--- config.mk ---
export PLATFORM = asap7
export DESIGN_NAME = seq_divider
export DESIGN_NICKNAME = d
export VERILOG_FILES = /design/src/rtl/seq_divider_pkg.sv /design/src/rtl/seq_divider_up_cntr.sv /design/src/rtl/seq_divider.sv
export SDC_FILE = /design/constraint.sdc
export NUM_CORES = 1
export LEC_CHECK = 0
export ABC_AREA = 1
export BUFFER_PORTS_ARGS = -buffer_cell BUFx2_ASAP7_75t_R
export CORE_ASPECT_RATIO = 1.1
export CORE_UTILIZATION = 35
export CORNER = TC
export DETAILED_ROUTE_END_ITERATION = 16
export GPL_ROUTABILITY_DRIVEN = 0
export GPL_TIMING_DRIVEN = 0
export PLACE_DENSITY = 0.6
export REMOVE_ABC_BUFFERS = 1
export SETUP_SLACK_MARGIN = 50.0
export SYNTH_ARGS = -nofsm -noshare
export SYNTH_HDL_FRONTEND = slang
export SYNTH_SLANG_ARGS = --single-unit
--- constraint.sdc ---
# times in ps, capacitances in fF
create_clock -name clk -period 800 [get_ports clk]
set_input_delay 120 -clock clk [delete_from_list [all_inputs] [get_ports clk]]
set_output_delay 120 -clock clk [all_outputs]
set_load 5 [all_outputs]
--- src/rtl/seq_divider_pkg.sv ---
// +----------------------------------------------------------------------+
// | seq_divider_pkg : state encoding and default width for seq_divider   |
// | Rev 1.0                                                              |
// +----------------------------------------------------------------------+
`default_nettype none

package seq_divider_pkg;

  localparam int c_WIDTH_DEFAULT = 16;

  typedef enum logic [1:0] {
    IDLE = 2'd0,
    RUN  = 2'd1,
    DONE = 2'd2
  } state_t;

endpackage

`default_nettype wire

--- src/rtl/seq_divider_up_cntr.sv ---
// +----------------------------------------------------------------------+
// | up_cntr : WIDTH-bit quotient counter with clear, set-all-ones, +1    |
// | Rev 1.0                                                              |
// +----------------------------------------------------------------------+
`default_nettype none

module up_cntr #(
  parameter int WIDTH = 16
) (
  input  logic             clk,
  input  logic             rst,
  input  logic             i_clr,
  input  logic             i_set,
  input  logic             i_inc,
  output logic [WIDTH-1:0] o_cnt
);

  logic [WIDTH-1:0] r_cnt;

  // clear wins over set, set wins over increment
  always_ff @(posedge clk or posedge rst) begin
    if (rst) begin
      r_cnt <= '0;
    end else if (i_clr) begin
      r_cnt <= '0;
    end else if (i_set) begin
      r_cnt <= '1;
    end else if (i_inc) begin
      r_cnt <= r_cnt + WIDTH'(1);
    end
  end

  assign o_cnt = r_cnt;

endmodule

`default_nettype wire

--- src/rtl/seq_divider.sv ---
// +----------------------------------------------------------------------+
// | seq_divider : unsigned divider by repeated subtraction               |
// | Rev 1.0                                                              |
// +----------------------------------------------------------------------+
`default_nettype none

module seq_divider
  import seq_divider_pkg::*;
#(
  parameter int WIDTH = c_WIDTH_DEFAULT
) (
  input  logic             clk,
  input  logic             rst,
  input  logic             i_start,
  input  logic [WIDTH-1:0] i_dividend,
  input  logic [WIDTH-1:0] i_divisor,
  output logic             o_busy,
  output logic             o_done,
  output logic             o_div_by_zero,
  output logic [WIDTH-1:0] o_quotient,
  output logic [WIDTH-1:0] o_remainder
);

  state_t           r_state;
  logic [WIDTH-1:0] r_rem;
  logic [WIDTH-1:0] r_div;
  logic             r_busy;
  logic             r_done;
  logic             r_dbz;

  logic w_accept;
  logic w_div_zero;
  logic w_ge;
  logic w_clr;
  logic w_set;
  logic w_inc;

  assign w_accept   = (r_state == IDLE) && i_start;
  assign w_div_zero = (i_divisor == '0);
  assign w_ge       = (r_rem >= r_div);
  assign w_clr      = w_accept && !w_div_zero;
  assign w_set      = w_accept && w_div_zero;
  assign w_inc      = (r_state == RUN) && w_ge;

  // quotient lives in the counter; it saturates to all-ones on divide-by-zero
  up_cntr #(
    .WIDTH (WIDTH)
  ) u_qcnt (
    .clk   (clk),
    .rst   (rst),
    .i_clr (w_clr),
    .i_set (w_set),
    .i_inc (w_inc),
    .o_cnt (o_quotient)
  );

  always_ff @(posedge clk or posedge rst) begin
    if (rst) begin
      r_state <= IDLE;
      r_rem   <= '0;
      r_div   <= '0;
      r_busy  <= 1'b0;
      r_done  <= 1'b0;
      r_dbz   <= 1'b0;
    end else begin
      r_done <= 1'b0;
      case (r_state)
        IDLE: begin
          if (i_start) begin
            r_rem  <= i_dividend;
            r_div  <= i_divisor;
            r_busy <= 1'b1;
            r_dbz  <= w_div_zero;
            if (w_div_zero) begin
              r_state <= DONE;
              r_done  <= 1'b1;
            end else begin
              r_state <= RUN;
            end
          end
        end
        RUN: begin
          // subtract only when it cannot wrap; first failing compare ends the run
          if (w_ge) begin
            r_rem <= r_rem - r_div;
          end else begin
            r_state <= DONE;
            r_done  <= 1'b1;
          end
        end
        DONE: begin
          r_state <= IDLE;
          r_busy  <= 1'b0;
        end
        default: begin
          r_state <= IDLE;
          r_busy  <= 1'b0;
        end
      endcase
    end
  end

  assign o_busy        = r_busy;
  assign o_done        = r_done;
  assign o_div_by_zero = r_dbz;
  assign o_remainder   = r_rem;

endmodule

`default_nettype wire

---- After elaboration in Yosys (flattened, before gate mapping) ----
Index checks and enable logic that the tools add are counted.
cells by class
  reductions and logical operators ........ 13
  bitwise logic cells ..................... 1
  add/sub/neg operators ................... 2
  multiplexer cells ....................... 16
  equality and inequality tests ........... 4
  order comparisons ....................... 1
operators with widths
  cell                                                  count
  2-to-1 mux 16 bit                                     5
  one-hot mux 16 bit (2 select lines)                   1
  adder 16 x 1 -> 16 bit (second input constant)        1
  >= comparator 16 bit                                  1
  zero test 16 bit                                      1
  subtractor 16 bit                                     1
  2-to-1 mux 2 bit                                      3
  inequality test 2 bit (second input constant)         3
  AND reduction 2 bit                                   3
  logical AND 1 bit                                     4
  2-to-1 mux 1 bit                                      4
  one-hot mux 1 bit (2 select lines)                    2
  one-hot mux 2 bit (2 select lines)                    1
  AND reduction 3 bit                                   1
  nonzero test 3 bit                                    1
  equality test 2 x 1 -> 1 bit (second input constant)  1
  zero test 2 bit                                       1
  nonzero test 2 bit                                    1
  zero test 1 bit                                       1
  inverter 1 bit                                        1
storage, ports and cells
  output and inout bits ................... 35
  bits in registers ....................... 53

---- Depth between registers and ports, before layout ----
Gate-level depths: netlist (run 1).
  depth after elaboration ................. 5
  mapped depth ............................ 13
  depth with buffers taken out ............ 12

---- By module ----
From an unflattened synthesis (run 1), not the netlist that was laid out.
unflattened totals
  cells, all modules ...................... 497
  area, all modules ....................... 62.519 um^2
modules (own cells, without submodules)
  module       sequential area each (um^2)  cells each  area each (um^2)  times used
  seq_divider  14.026                       340         43.609            1
  up_cntr      6.065                        157         18.910            1

---- Worst setup path after synthesis (run 1) ----
Ideal clock, no wire load.
  kind .................................... register to register
  start point ............................. register r_rem[0], in the netlist o_remainder[0]
  end point ............................... register r_rem[11], in the netlist o_remainder[11]
  cell stages (with the launch flop) ...... 13
  period minus slack after synthesis ...... 363.6 ps
  setup time .............................. 25.1 ps
  data arrival time ....................... 338.5 ps
  path buffers ............................ 2
  slack ................................... 436.4 ps
  cells stage by stage .................... DFFASRHQNx1 > NAND2x1 > INVx1 > FAx1 > AND2x2 > OAI21x1 > OAI21x1 > AOI21x1 > OAI21x1 > BUFx6f > BUFx12f > NOR2x1 > AOI21x1
on the way
  longest elaborated chain between the ends .. 3
  elaborated cells between the ends (all ways) .. 6
  those cells by class .................... add/sub (1); order compare (1); eq/ne (1); mux (2); reduce/logical (1)
RTL lines
  element                                                                            line                                  source
  from (decl)                                                                        seq_divider.sv:25                     logic [WIDTH-1:0] r_rem;
  from (signal assigned)                                                             seq_divider.sv:70                     r_rem <= i_dividend;
  from (signal assigned)                                                             seq_divider.sv:85                     r_rem <= r_rem - r_div;
  subtractor 16 bit / >= comparator 16 bit (equally long branches)                   seq_divider.sv:85, seq_divider.sv:40
  2-to-1 mux 16 bit / inequality test 2 bit (equally long branches)                  -
  one-hot mux 16 bit (2 select lines) / AND reduction 3 bit (equally long branches)  -
Parallel ways exist; a longest one is shown, timed or not. The select of a mux whose other input is x is not followed.
A chain may end at the register's enable or synchronous reset.

---- Worst setup path after layout (run 1) ----
  start point ............................. register r_state[1]
  end point ............................... register r_rem[9], in the netlist o_remainder[9]
on the way
  longest elaborated chain between the ends .. 3
  elaborated cells between the ends (all ways) .. 7
  those cells by class .................... eq/ne (3); mux (1); reduce/logical (3)
RTL lines
  element                                                                       line               source
  from (decl)                                                                   seq_divider.sv:24  state_t r_state;
  from (signal assigned)                                                        seq_divider.sv:59  r_state <= IDLE;
  from (signal assigned)                                                        seq_divider.sv:75  r_state <= DONE;
  from (signal assigned)                                                        seq_divider.sv:78  r_state <= RUN;
  equality test 2 x 1 -> 1 bit / zero test 2 bit (equally long branches)        seq_divider.sv:67  case (r_state)
  inequality test 2 bit (no line) / nonzero test 2 bit (equally long branches)  -
  AND reduction 3 bit (no line)                                                 -
Parallel ways exist; a longest one is shown, timed or not.

==> impl_metrics.csv, run 1 <==
group,metric,value,unit
worst_setup_path,crit_fanout,26,
timing,drv_slew,0,
worst_setup_path,arrival,530,ps
clocking,cts_resized,0,
detailed_routing,ant_nets,0,
power,finalPower,0.740,mW
detailed_routing,drc,0,
detailed_routing,via_per_inst,6.03,
power,p_per_area,10700,mW/mm2
timing,report.final.hold_viol_count,0,
place,hpwl,945,um
worst_setup_path,crit_required,842,ps
worst_setup_path,critPathKind,"flip-flop to flip-flop",
floorplan,initial_core_util,0.360,
floorplan,die_y,15.5,um
clocking,clk_latency,60,ps
logic_synthesis,ys_top_cells_by_area,"DFFASRHQNx1 (35%), NOR2x1 (10%), AOI21x1 (8.6%)",
clocking,clk_pin_slew,29,ps
global_routing,grt_overflow,0,
power,ir_drop,2.07,mV
timing,rsz0062_at_grt,"no",
place,io_buffer_count,69,
logic_synthesis,synthFlopType,"DFFASRHQNx1",
clocking,cts-root-buf,"BUFx4",
cells_and_area,layout-area-overhead-vs-synth,18.9,%
timing,min_period,488,ps
clocking,cts_setup_buffers,0,
logic_synthesis,ys_warn_count,1,
cells_and_area,drive_gt1_frac,0.328,
power,leakage,47.9,nW
clocking,cts_tree,"built",
global_routing,grt_first_pass_wirelength,1960,um
floorplan,num_io_pins,70,
logic_synthesis,synth_area_leader_cell,"DFFASRHQNx1",
timing,max_freq,2050,MHz
worst_setup_path,crit_path_top_delay_cell,"INVx1",
hold_path,hold_path_class,"flip-flop to flip-flop",
detailed_routing,wl_per_cell,1.76,um
logic_synthesis,netlist_area,58.1,um2
detailed_routing,num_vias,4065,
global_routing,grt_max_degree,29,
run_status,status,"finished clean",
floorplan,die_w,14.3,um
logic_synthesis,ys_types,29,
detailed_routing,firstDrtPassIters,3,
worst_setup_path,critPathLaunchType,"flip-flop",
floorplan,die_area,221,um2
timing,worst_pin_slew,248,ps
worst_setup_path,startpoint,"r_state[1]",
worst_setup_path,end_kind,"flip-flop",
cells_and_area,insertedDiodeCount,0,
detailed_routing,finalWirelength,1180,um
detailed_routing,drt_iter0_drc,74,
logic_synthesis,synthCells,454,
run,maxCapViolCount,0,
global_routing,gr-usage-all-layers,0.0672,
worst_setup_path,worst_r2r_startpoint,"r_state[1]",
worst_setup_path,max_stage_delay,120,ps
floorplan,core-area,161,um2
timing,post-route-period-util,0.610,
logic_synthesis,synth_top_area_share,0.346,
logic_synthesis,ys_seq_elements,53,
cells_and_area,finish.utilization,0.428,
clocking,cts_hold_buf,0,
timing,tns,0,ps
global_routing,first_global_vias,4067,
clocking,numClockSinks,53,
hold_path,hp-start,"r_state[1]",
timing,slew_headroom,0.226,
timing,clock_skew,4.30,ps
cells_and_area,fin_nets,611,
clocking,clk_path_buf_depth,2,
logic_synthesis,synthArstFlopShare,1.00,
worst_setup_path,crit_chain,"INVx1 > NOR2x1 > INVx1 > OAI21x1 > BUFx10 > BUFx6f > NOR2x1 > AOI21x1",
logic_synthesis,syn_avg_cell_area,0.128,um2
logic_synthesis,yosysSeqAreaShare,0.346,
clocking,cts_max_level,2,
floorplan,rows,49,
cells_and_area,final_cell_mix,"NOR2x1 (69), BUFx2 (69), INVx1 (56)",
timing,setup_viol,0,
clocking,cts_buffers,5,
metal layers:
layer,wire length [um],up-vias,GRT usage
M6,0,0,0
M5,47,0,0.0190
M1,-,1630,-
M7,0,-,0
M3,610,135,0.147
M2,468,2255,0.144
M4,58,45,0.0148
registers in the layout, summed over array words and instances, names as in the netlist:
signal         flops
r_state            2
o_busy             1
o_div_by_zero      1
u_qcnt.o_cnt      16
o_remainder       16
r_div             16
o_done             1
cell usage after synthesis (all sizes together), types with 2 or more instances:
cell,instances
AND2,40
AND3,5
AO21,71
AOI21,43
BUF,16
DFFASRHQN,53
INV,63
NAND2,23
NAND3,4
NOR2,69
NOR3,2
OA21,4
OAI21,19
OR2,2
OR4,5
XNOR2,17
XOR2,13
cell type report:
cell class	count	area (um2)
Clock buffer	8	1.06
Fill cell	872	92.4
Inverter	63	2.86
Multi-Input combinational cell	321	33.2
Sequential cell	53	20.1
Tap cell	98	2.86
Tie cell	53	2.32
Timing Repair Buffer	78	6.69
final timing paths:
check	end	slack, ps	depth (start not counted)
hold / removal	o_busy	68	1
setup / recovery	o_remainder[9]	312	8
hold reg to reg	o_busy	68	1
setup reg to reg	o_remainder[9]	312	8
min in group asynchronous	r_div[11]	85	2
max in group asynchronous	r_div[2]	632	3
cells by family (layout without fill, tap and decap cells):
kind of cell | count (synthesis) | count (layout) | synth area share
AOI/OAI and AO/OA | 138 | 138 | 0.245
xor gates and xnor gates | 30 | 30 | 0.0829
adders and majority gates | 2 | 2 | 0.00578
buffers and inverters | 79 | 149 | 0.0819
DFF | 53 | 53 | 0.346
other | 1 | 53 | 0.000753
and+or+nand+nor | 151 | 151 | 0.237
worst max-delay path: cells and delay by family, from the launching register on:
kind | cells | cell delay, ps
buffers and inverters | 4 | 214
AND/OR/NAND/NOR | 2 | 63
AO/OA/AOI/OAI | 2 | 122
flip-flops | 1 | 67
power breakdown:
part           switching, mW  internal, mW  total, mW
logic                  0.300         0.237      0.537
clock network         0.0256        0.0250     0.0506
registers             0.0342         0.118      0.153
stage by stage:
| stage | hold WS (ps) | std cells | area (um2) | setup WS, ps |
|---|---|---|---|---|
| floorplan | 69.1 | 490 | 58.4 | 164 |
| global placement | 70.1 | 657 | 66.3 | 29.4 |
| detailed placement | 70.5 | 666 | 68.0 | 283 |
| CTS | 67.3 | 674 | 69.1 | 309 |
| global route | 68.2 | 674 | 69.1 | 283 |
| finish | 67.6 | 674 | 69.1 | 312 |
No activity file was read; power rests on OpenSTA's default activity.
==> inputs of run 2 (changes only) <==
Settings changed: ABC_AREA 1 to 0, PLACE_DENSITY 0.6 to 0.61.
Clock period 800 ps to 470 ps, I/O delays scaled along.
==> run 2 against run 1 <==
Synthesized cell count fell by 17%. Combinational power rose by 35%. Final cell count fell by 11%. Critical path depth rose by 2. Via count fell by 0.44%. Worst setup slack got worse by 260 ps. Maximum frequency rose by 17%. Clock power rose by 40%. Critical path type unchanged. Highest routed layer unchanged.
==> impl_metrics.csv, run 2 <==
group,metric,value,unit
floorplan,initial_core_util,0.354,
global_routing,first_global_vias,3821,
detailed_routing,drc,0,
power,p_sw,0.449,mW
logic_synthesis,synth_most_common_cell,"DFFASRHQNx1",
global_routing,gr-usage-all-layers,0.0741,
detailed_routing,wl_per_cell,2.00,um
power,switching_share,0.427,
power,power_frac_comb,0.690,
worst_setup_path,critPathKind,"flip-flop to flip-flop",
power,clkPwrFrac,0.067,
cells_and_area,finish.utilization,0.436,
run,maxCapViolCount,0,
logic_synthesis,synth.cells.most_frequent,"DFFASRHQNx1 (53), INVx1 (40), NAND2x1 (32)",
global_routing,grt_first_pass_wirelength,1860,um
logic_synthesis,ys_warn_count,1,
timing,layout_setup_ws,53.8,ps
floorplan,die_area,201,um2
timing,rsz0062_at_grt,"yes",
power,finalPower,1.05,mW
power,ir_drop,3.39,mV
worst_setup_path,end_kind,"flip-flop",
logic_synthesis,synth_top_area_share,0.387,
cells_and_area,layout-area-overhead-vs-synth,23.0,%
logic_synthesis,synth_area_leader_cell,"DFFASRHQNx1",
power,leakage,45.9,nW
timing,hold_ws,29.9,ps
timing,slew_headroom,0.353,
worst_setup_path,crit_fanout,8,
logic_synthesis,synthFlopType,"DFFASRHQNx1",
logic_synthesis,ys_top_cells_by_area,"DFFASRHQNx1 (39%), XNOR2x2 (6.8%), OA21x2 (5.5%)",
timing,clock_skew,4.67,ps
timing,report.final.hold_viol_count,0,
place,io_buffer_count,69,
timing,max_freq,2400,MHz
hold_path,hp-start,"i_dividend[0]",
logic_synthesis,netlist_area,52.0,um2
timing,setup_viol,0,
detailed_routing,num_vias,4047,
floorplan,die_w,13.6,um
floorplan,die_y,14.8,um
clocking,cts-root-buf,"BUFx4",
global_routing,grt_max_degree,29,
detailed_routing,finalWirelength,1200,um
cells_and_area,insertedDiodeCount,0,
timing,min_period,416,ps
logic_synthesis,synthArstFlopShare,1.00,
cells_and_area,drive_gt1_frac,0.413,
power,p_int,0.603,mW
clocking,numClockSinks,53,
power,p_per_area,16500,mW/mm2
worst_setup_path,critPathLaunchType,"flip-flop",
global_routing,grt_overflow,0,
worst_setup_path,crit_required,511,ps
clocking,cts_max_level,2,
cells_and_area,final_common_cell,"BUFx2",
logic_synthesis,yosysSeqAreaShare,0.387,
detailed_routing,via_per_inst,6.75,
timing,post-route-period-util,0.886,
cells_and_area,final_cell_mix,"BUFx2 (70), DFFASRHQNx1 (53), TIEHIx1 (53)",
place,place_ws,-4.34,ps
logic_synthesis,ys_types,34,
worst_setup_path,startpoint,"r_div[1]",
power,pwr-share-seq,0.242,
clocking,clk_path_buf_depth,2,
logic_synthesis,synthCells,375,
floorplan,rows,47,
logic_synthesis,ys_seq_elements,53,
clocking,cts_buffers,5,
timing,drv_slew,0,
run_status,status,"finished clean",
cells_and_area,fin_nets,542,
clocking,clk_latency,60,ps
floorplan,core-area,147,um2
worst_setup_path,worst_r2r_startpoint,"r_div[1]",
clocking,clk_pin_slew,29,ps
place,hpwl,882,um
timing,worst_pin_slew,207,ps
worst_setup_path,arrival,458,ps
hold_path,hold_path_class,"input port to flip-flop",
detailed_routing,firstDrtPassIters,4,
floorplan,num_io_pins,70,
detailed_routing,ant_nets,0,
logic_synthesis,syn_avg_cell_area,0.139,um2
clocking,cts_tree,"built",
detailed_routing,drt_iter0_drc,97,
run 2: repair_timing:
item                                    in CTS  in global routing
pin swaps                                    3                 12
cloned                                       1                  0
hold buffers                                 0                  0
endpoints found under the setup margin      32                 17
setup buffers                                8                  3
gates resized for setup                      1                  2
run 2: logic make-up (layout without fill, tap and decap cells):
kind of cell	after synthesis	after routing	synth area share
buffers and inverters	54	132	0.0547
flip-flops	53	53	0.387
XOR/XNOR	27	27	0.0833
other	1	53	0.000842
AO/OA/AOI/OAI	126	127	0.268
AND/OR/NAND/NOR	107	107	0.188
adder cells (fa/ha/maj)	7	7	0.0191
run 2: layer usage:
| layer | wire length [um] | up-vias | global-route usage |
|---|---|---|---|
| M1 | - | 1524 | - |
| M2 | 455 | 2266 | 0.166 |
| M3 | 613 | 207 | 0.154 |
| M4 | 85 | 50 | 0.0157 |
| M5 | 46 | 0 | 0.0239 |
| M6 | 0 | 0 | 0 |
| M7 | 0 | - | 0 |
run 2: power groups by stage:
stage               Combinational [mW]  Sequential (mW)  Clock, mW
floorplan                        0.594            0.252          0
global placement                 0.682            0.260          0
detailed placement               0.695            0.260          0
CTS                              0.719            0.255     0.0721
global route                     0.757            0.259     0.0756
finish                           0.726            0.255     0.0708
run 2: area by class of cell:
| type | instances | area [um2] |
|---|---|---|
| Fill cell | 765 | 82.8 |
| Multi-Input combinational cell | 268 | 29.1 |
| Sequential cell | 53 | 20.1 |
| Timing Repair Buffer | 84 | 7.04 |
| Tap cell | 94 | 2.74 |
| Tie cell | 53 | 2.32 |
| Inverter | 41 | 1.84 |
| Clock buffer | 7 | 0.758 |
run 2: critical path, stage by stage (launching register included):
cell and delay (ps):
DFFASRHQNx1 69, INVx1 25, FAx1 32, MAJx2 40, OA211x2 33, OA211x2 36, AO221x2 49, AO21x2 45
BUFx6f 25, AO21x1 23, NAND3x1 16
run 2: path summary, 6_finish.rpt:
| path | to | slack, ps | depth (start not counted) |
|---|---|---|---|
| setup / recovery | u_qcnt.o_cnt[15] | 54 | 10 |
| hold / removal | o_remainder[0] | 30 | 3 |
| setup reg to reg | u_qcnt.o_cnt[15] | 54 | 10 |
| hold reg to reg | u_qcnt.o_cnt[13] | 60 | 1 |
| max in group asynchronous | o_remainder[9] | 349 | 3 |
| min in group asynchronous | u_qcnt.o_cnt[15] | 37 | 2 |
run 2: through the flow:
step | std cells | TNS, ps | cell area [um2]
after floorplan | 414 | -11.9 | 53.2
after global placement | 577 | -373 | 61.0
after detailed placement | 581 | -7.76 | 61.9
after CTS | 597 | 0 | 63.6
after global routing | 600 | 0 | 63.9
final | 600 | 0 | 63.9
==> inputs of run 3 (changes only) <==
Settings changed: CTS_BUF_LIST set to BUFx4_ASAP7_75t_R BUFx8_ASAP7_75t_R.
==> run 3 against run 2 <==
Via count did not move. Clock power rose by 2%. Non-clock buffer count did not move. First-iteration DRC count did not move. Global-route usage did not move. Largest power group unchanged. Core utilization barely moved. Maximum frequency barely moved. Highest routed layer unchanged.
==> impl_metrics.csv, run 3 (synthesis gave the netlist of run 2 again) <==
group,metric,value,unit
floorplan,die_area,201,um2
detailed_routing,drc,0,
place,dpl_cell_area,61.9,um2
clocking,numClockSinks,53,
timing,worst_pin_slew,207,ps
cells_and_area,seqCellArea,20.1,um2
detailed_routing,finalWirelength,1200,um
global_routing,grt_first_pass_wirelength,1860,um
timing,clock_skew,4.67,ps
timing,report.final.hold_viol_count,0,
timing,rsz0062_at_grt,"yes",
worst_setup_path,critPathLaunchType,"flip-flop",
worst_setup_path,crit_fanout,8,
cells_and_area,fin_nets,542,
clocking,cts_tree,"built",
power,p_int,0.604,mW
global_routing,first_global_vias,3821,
cells_and_area,drive_gt1_frac,0.413,
clocking,cts_max_level,2,
detailed_routing,drt_iter0_drc,97,
detailed_routing,num_vias,4047,
timing,slew_headroom,0.353,
detailed_routing,via_per_inst,6.75,
cells_and_area,final_common_cell,"BUFx2",
cells_and_area,insertedDiodeCount,0,
power,p_sw,0.449,mW
run_status,status,"finished clean",
global_routing,grt_overflow,0,
worst_setup_path,crit_required,511,ps
timing,setup_viol,0,
detailed_routing,firstDrtPassIters,4,
timing,hold_ws,29.9,ps
clocking,cts_buffers,5,
floorplan,die_w,13.6,um
place,io_buffer_count,69,
power,ir_drop,3.39,mV
clocking,clk_pin_slew,29,ps
detailed_routing,wl_per_cell,2.00,um
floorplan,initial_core_util,0.354,
worst_setup_path,critPathKind,"flip-flop to flip-flop",
worst_setup_path,end_kind,"flip-flop",
clocking,clk_latency,60,ps
place,place_ws,-4.34,ps
worst_setup_path,startpoint,"r_div[1]",
floorplan,rows,47,
timing,layout_setup_ws,53.8,ps
power,switching_share,0.426,
global_routing,grt_max_degree,29,
run,maxCapViolCount,0,
worst_setup_path,worst_r2r_startpoint,"r_div[1]",
cells_and_area,final_cell_mix,"BUFx2 (69), DFFASRHQNx1 (53), TIEHIx1 (53)",
worst_setup_path,r2r_slack,54,ps
floorplan,core-area,147,um2
floorplan,num_io_pins,70,
global_routing,gr-usage-all-layers,0.0741,
timing,min_period,416,ps
cells_and_area,final_cells,600,
cells_and_area,fillers,766,
cells_and_area,layout-area-overhead-vs-synth,23.0,%
power,pwr-share-seq,0.242,
clocking,cts-root-buf,"BUFx4",
place,hpwl,882,um
timing,drv_slew,0,
cells_and_area,multi_input_area,29.1,um2
place,place_inst,581,
cells_and_area,finalInstanceArea,63.9,um2
power,p_per_area,16500,mW/mm2
hold_path,hp-start,"i_dividend[0]",
hold_path,hold_path_class,"input port to flip-flop",
worst_setup_path,arrival,458,ps
clocking,clk_path_buf_depth,2,
timing,post-route-period-util,0.886,
power,power_frac_comb,0.689,
power,clkPwrFrac,0.069,
power,leakage,45.9,nW
detailed_routing,ant_nets,0,
timing,max_freq,2400,MHz
floorplan,die_y,14.8,um
## run 3: cell count changes in the layout (fill, tap and decap cells not counted)
cell / delta
BUFx4: +1
BUFx2: -1
## run 3: area by class of cell
class / count / share of cell area
tie cells: 53 / 0.0363
well taps: 94 / 0.0429
flip-flops and latches: 53 / 0.314
inverters: 41 / 0.0287
clock buffers: 7 / 0.0123
repair buffers: 84 / 0.110
multi-input cells: 268 / 0.455
## run 3: worst max-delay path: stages (launching register included)
cell and delay [ps]:
DFFASRHQNx1 69, INVx1 25, FAx1 32, MAJx2 40, OA211x2 33, OA211x2 36, AO221x2 49, AO21x2 45
BUFx6f 25, AO21x1 23, NAND3x1 16
## run 3: power groups by stage
stage	combinational, mW	clock [mW]	sequential [mW]
6_report	0.726	0.0724	0.255
2_1_floorplan	0.594	0	0.252
3_5_place_dp	0.695	0	0.260
3_3_place_gp	0.682	0	0.260
5_1_grt	0.757	0.0772	0.259
4_1_cts	0.719	0.0737	0.255
## run 3: repair_timing
item | 4_1_cts | 5_1_grt
gates cloned | 1 | 0
endpoints found under the setup margin | 32 | 17
gates resized for setup | 1 | 2
hold buffers | 0 | 0
pin swaps | 3 | 12
setup buffers | 8 | 3
## run 3: stage by stage
stage | util | power, mW | TNS, ps
global route | 0.436 | 1.09 | 0
floorplan | - | 0.846 | -11.9
finish | 0.436 | 1.05 | 0
CTS | 0.434 | 1.05 | 0
detailed placement | 0.422 | 0.955 | -7.76
global placement | 0.416 | 0.942 | -373
## run 3: metal layers
layer / vias up / global-route usage / wire length [um]
M1: 1524 / - / -
M2: 2266 / 0.166 / 455
M3: 207 / 0.154 / 613
M4: 50 / 0.0157 / 85
M5: 0 / 0.0239 / 46
M6: 0 / 0 / 0
M7: - / 0 / 0
## run 3: worst paths after layout
kind,endpoint,cells after the start
min in group asynchronous,u_qcnt.o_cnt[15],2
worst min register to register,u_qcnt.o_cnt[13],1
worst max register to register,u_qcnt.o_cnt[15],10
max in group asynchronous,o_remainder[9],3
worst min-delay path,o_remainder[0],3
worst max-delay path,u_qcnt.o_cnt[15],10
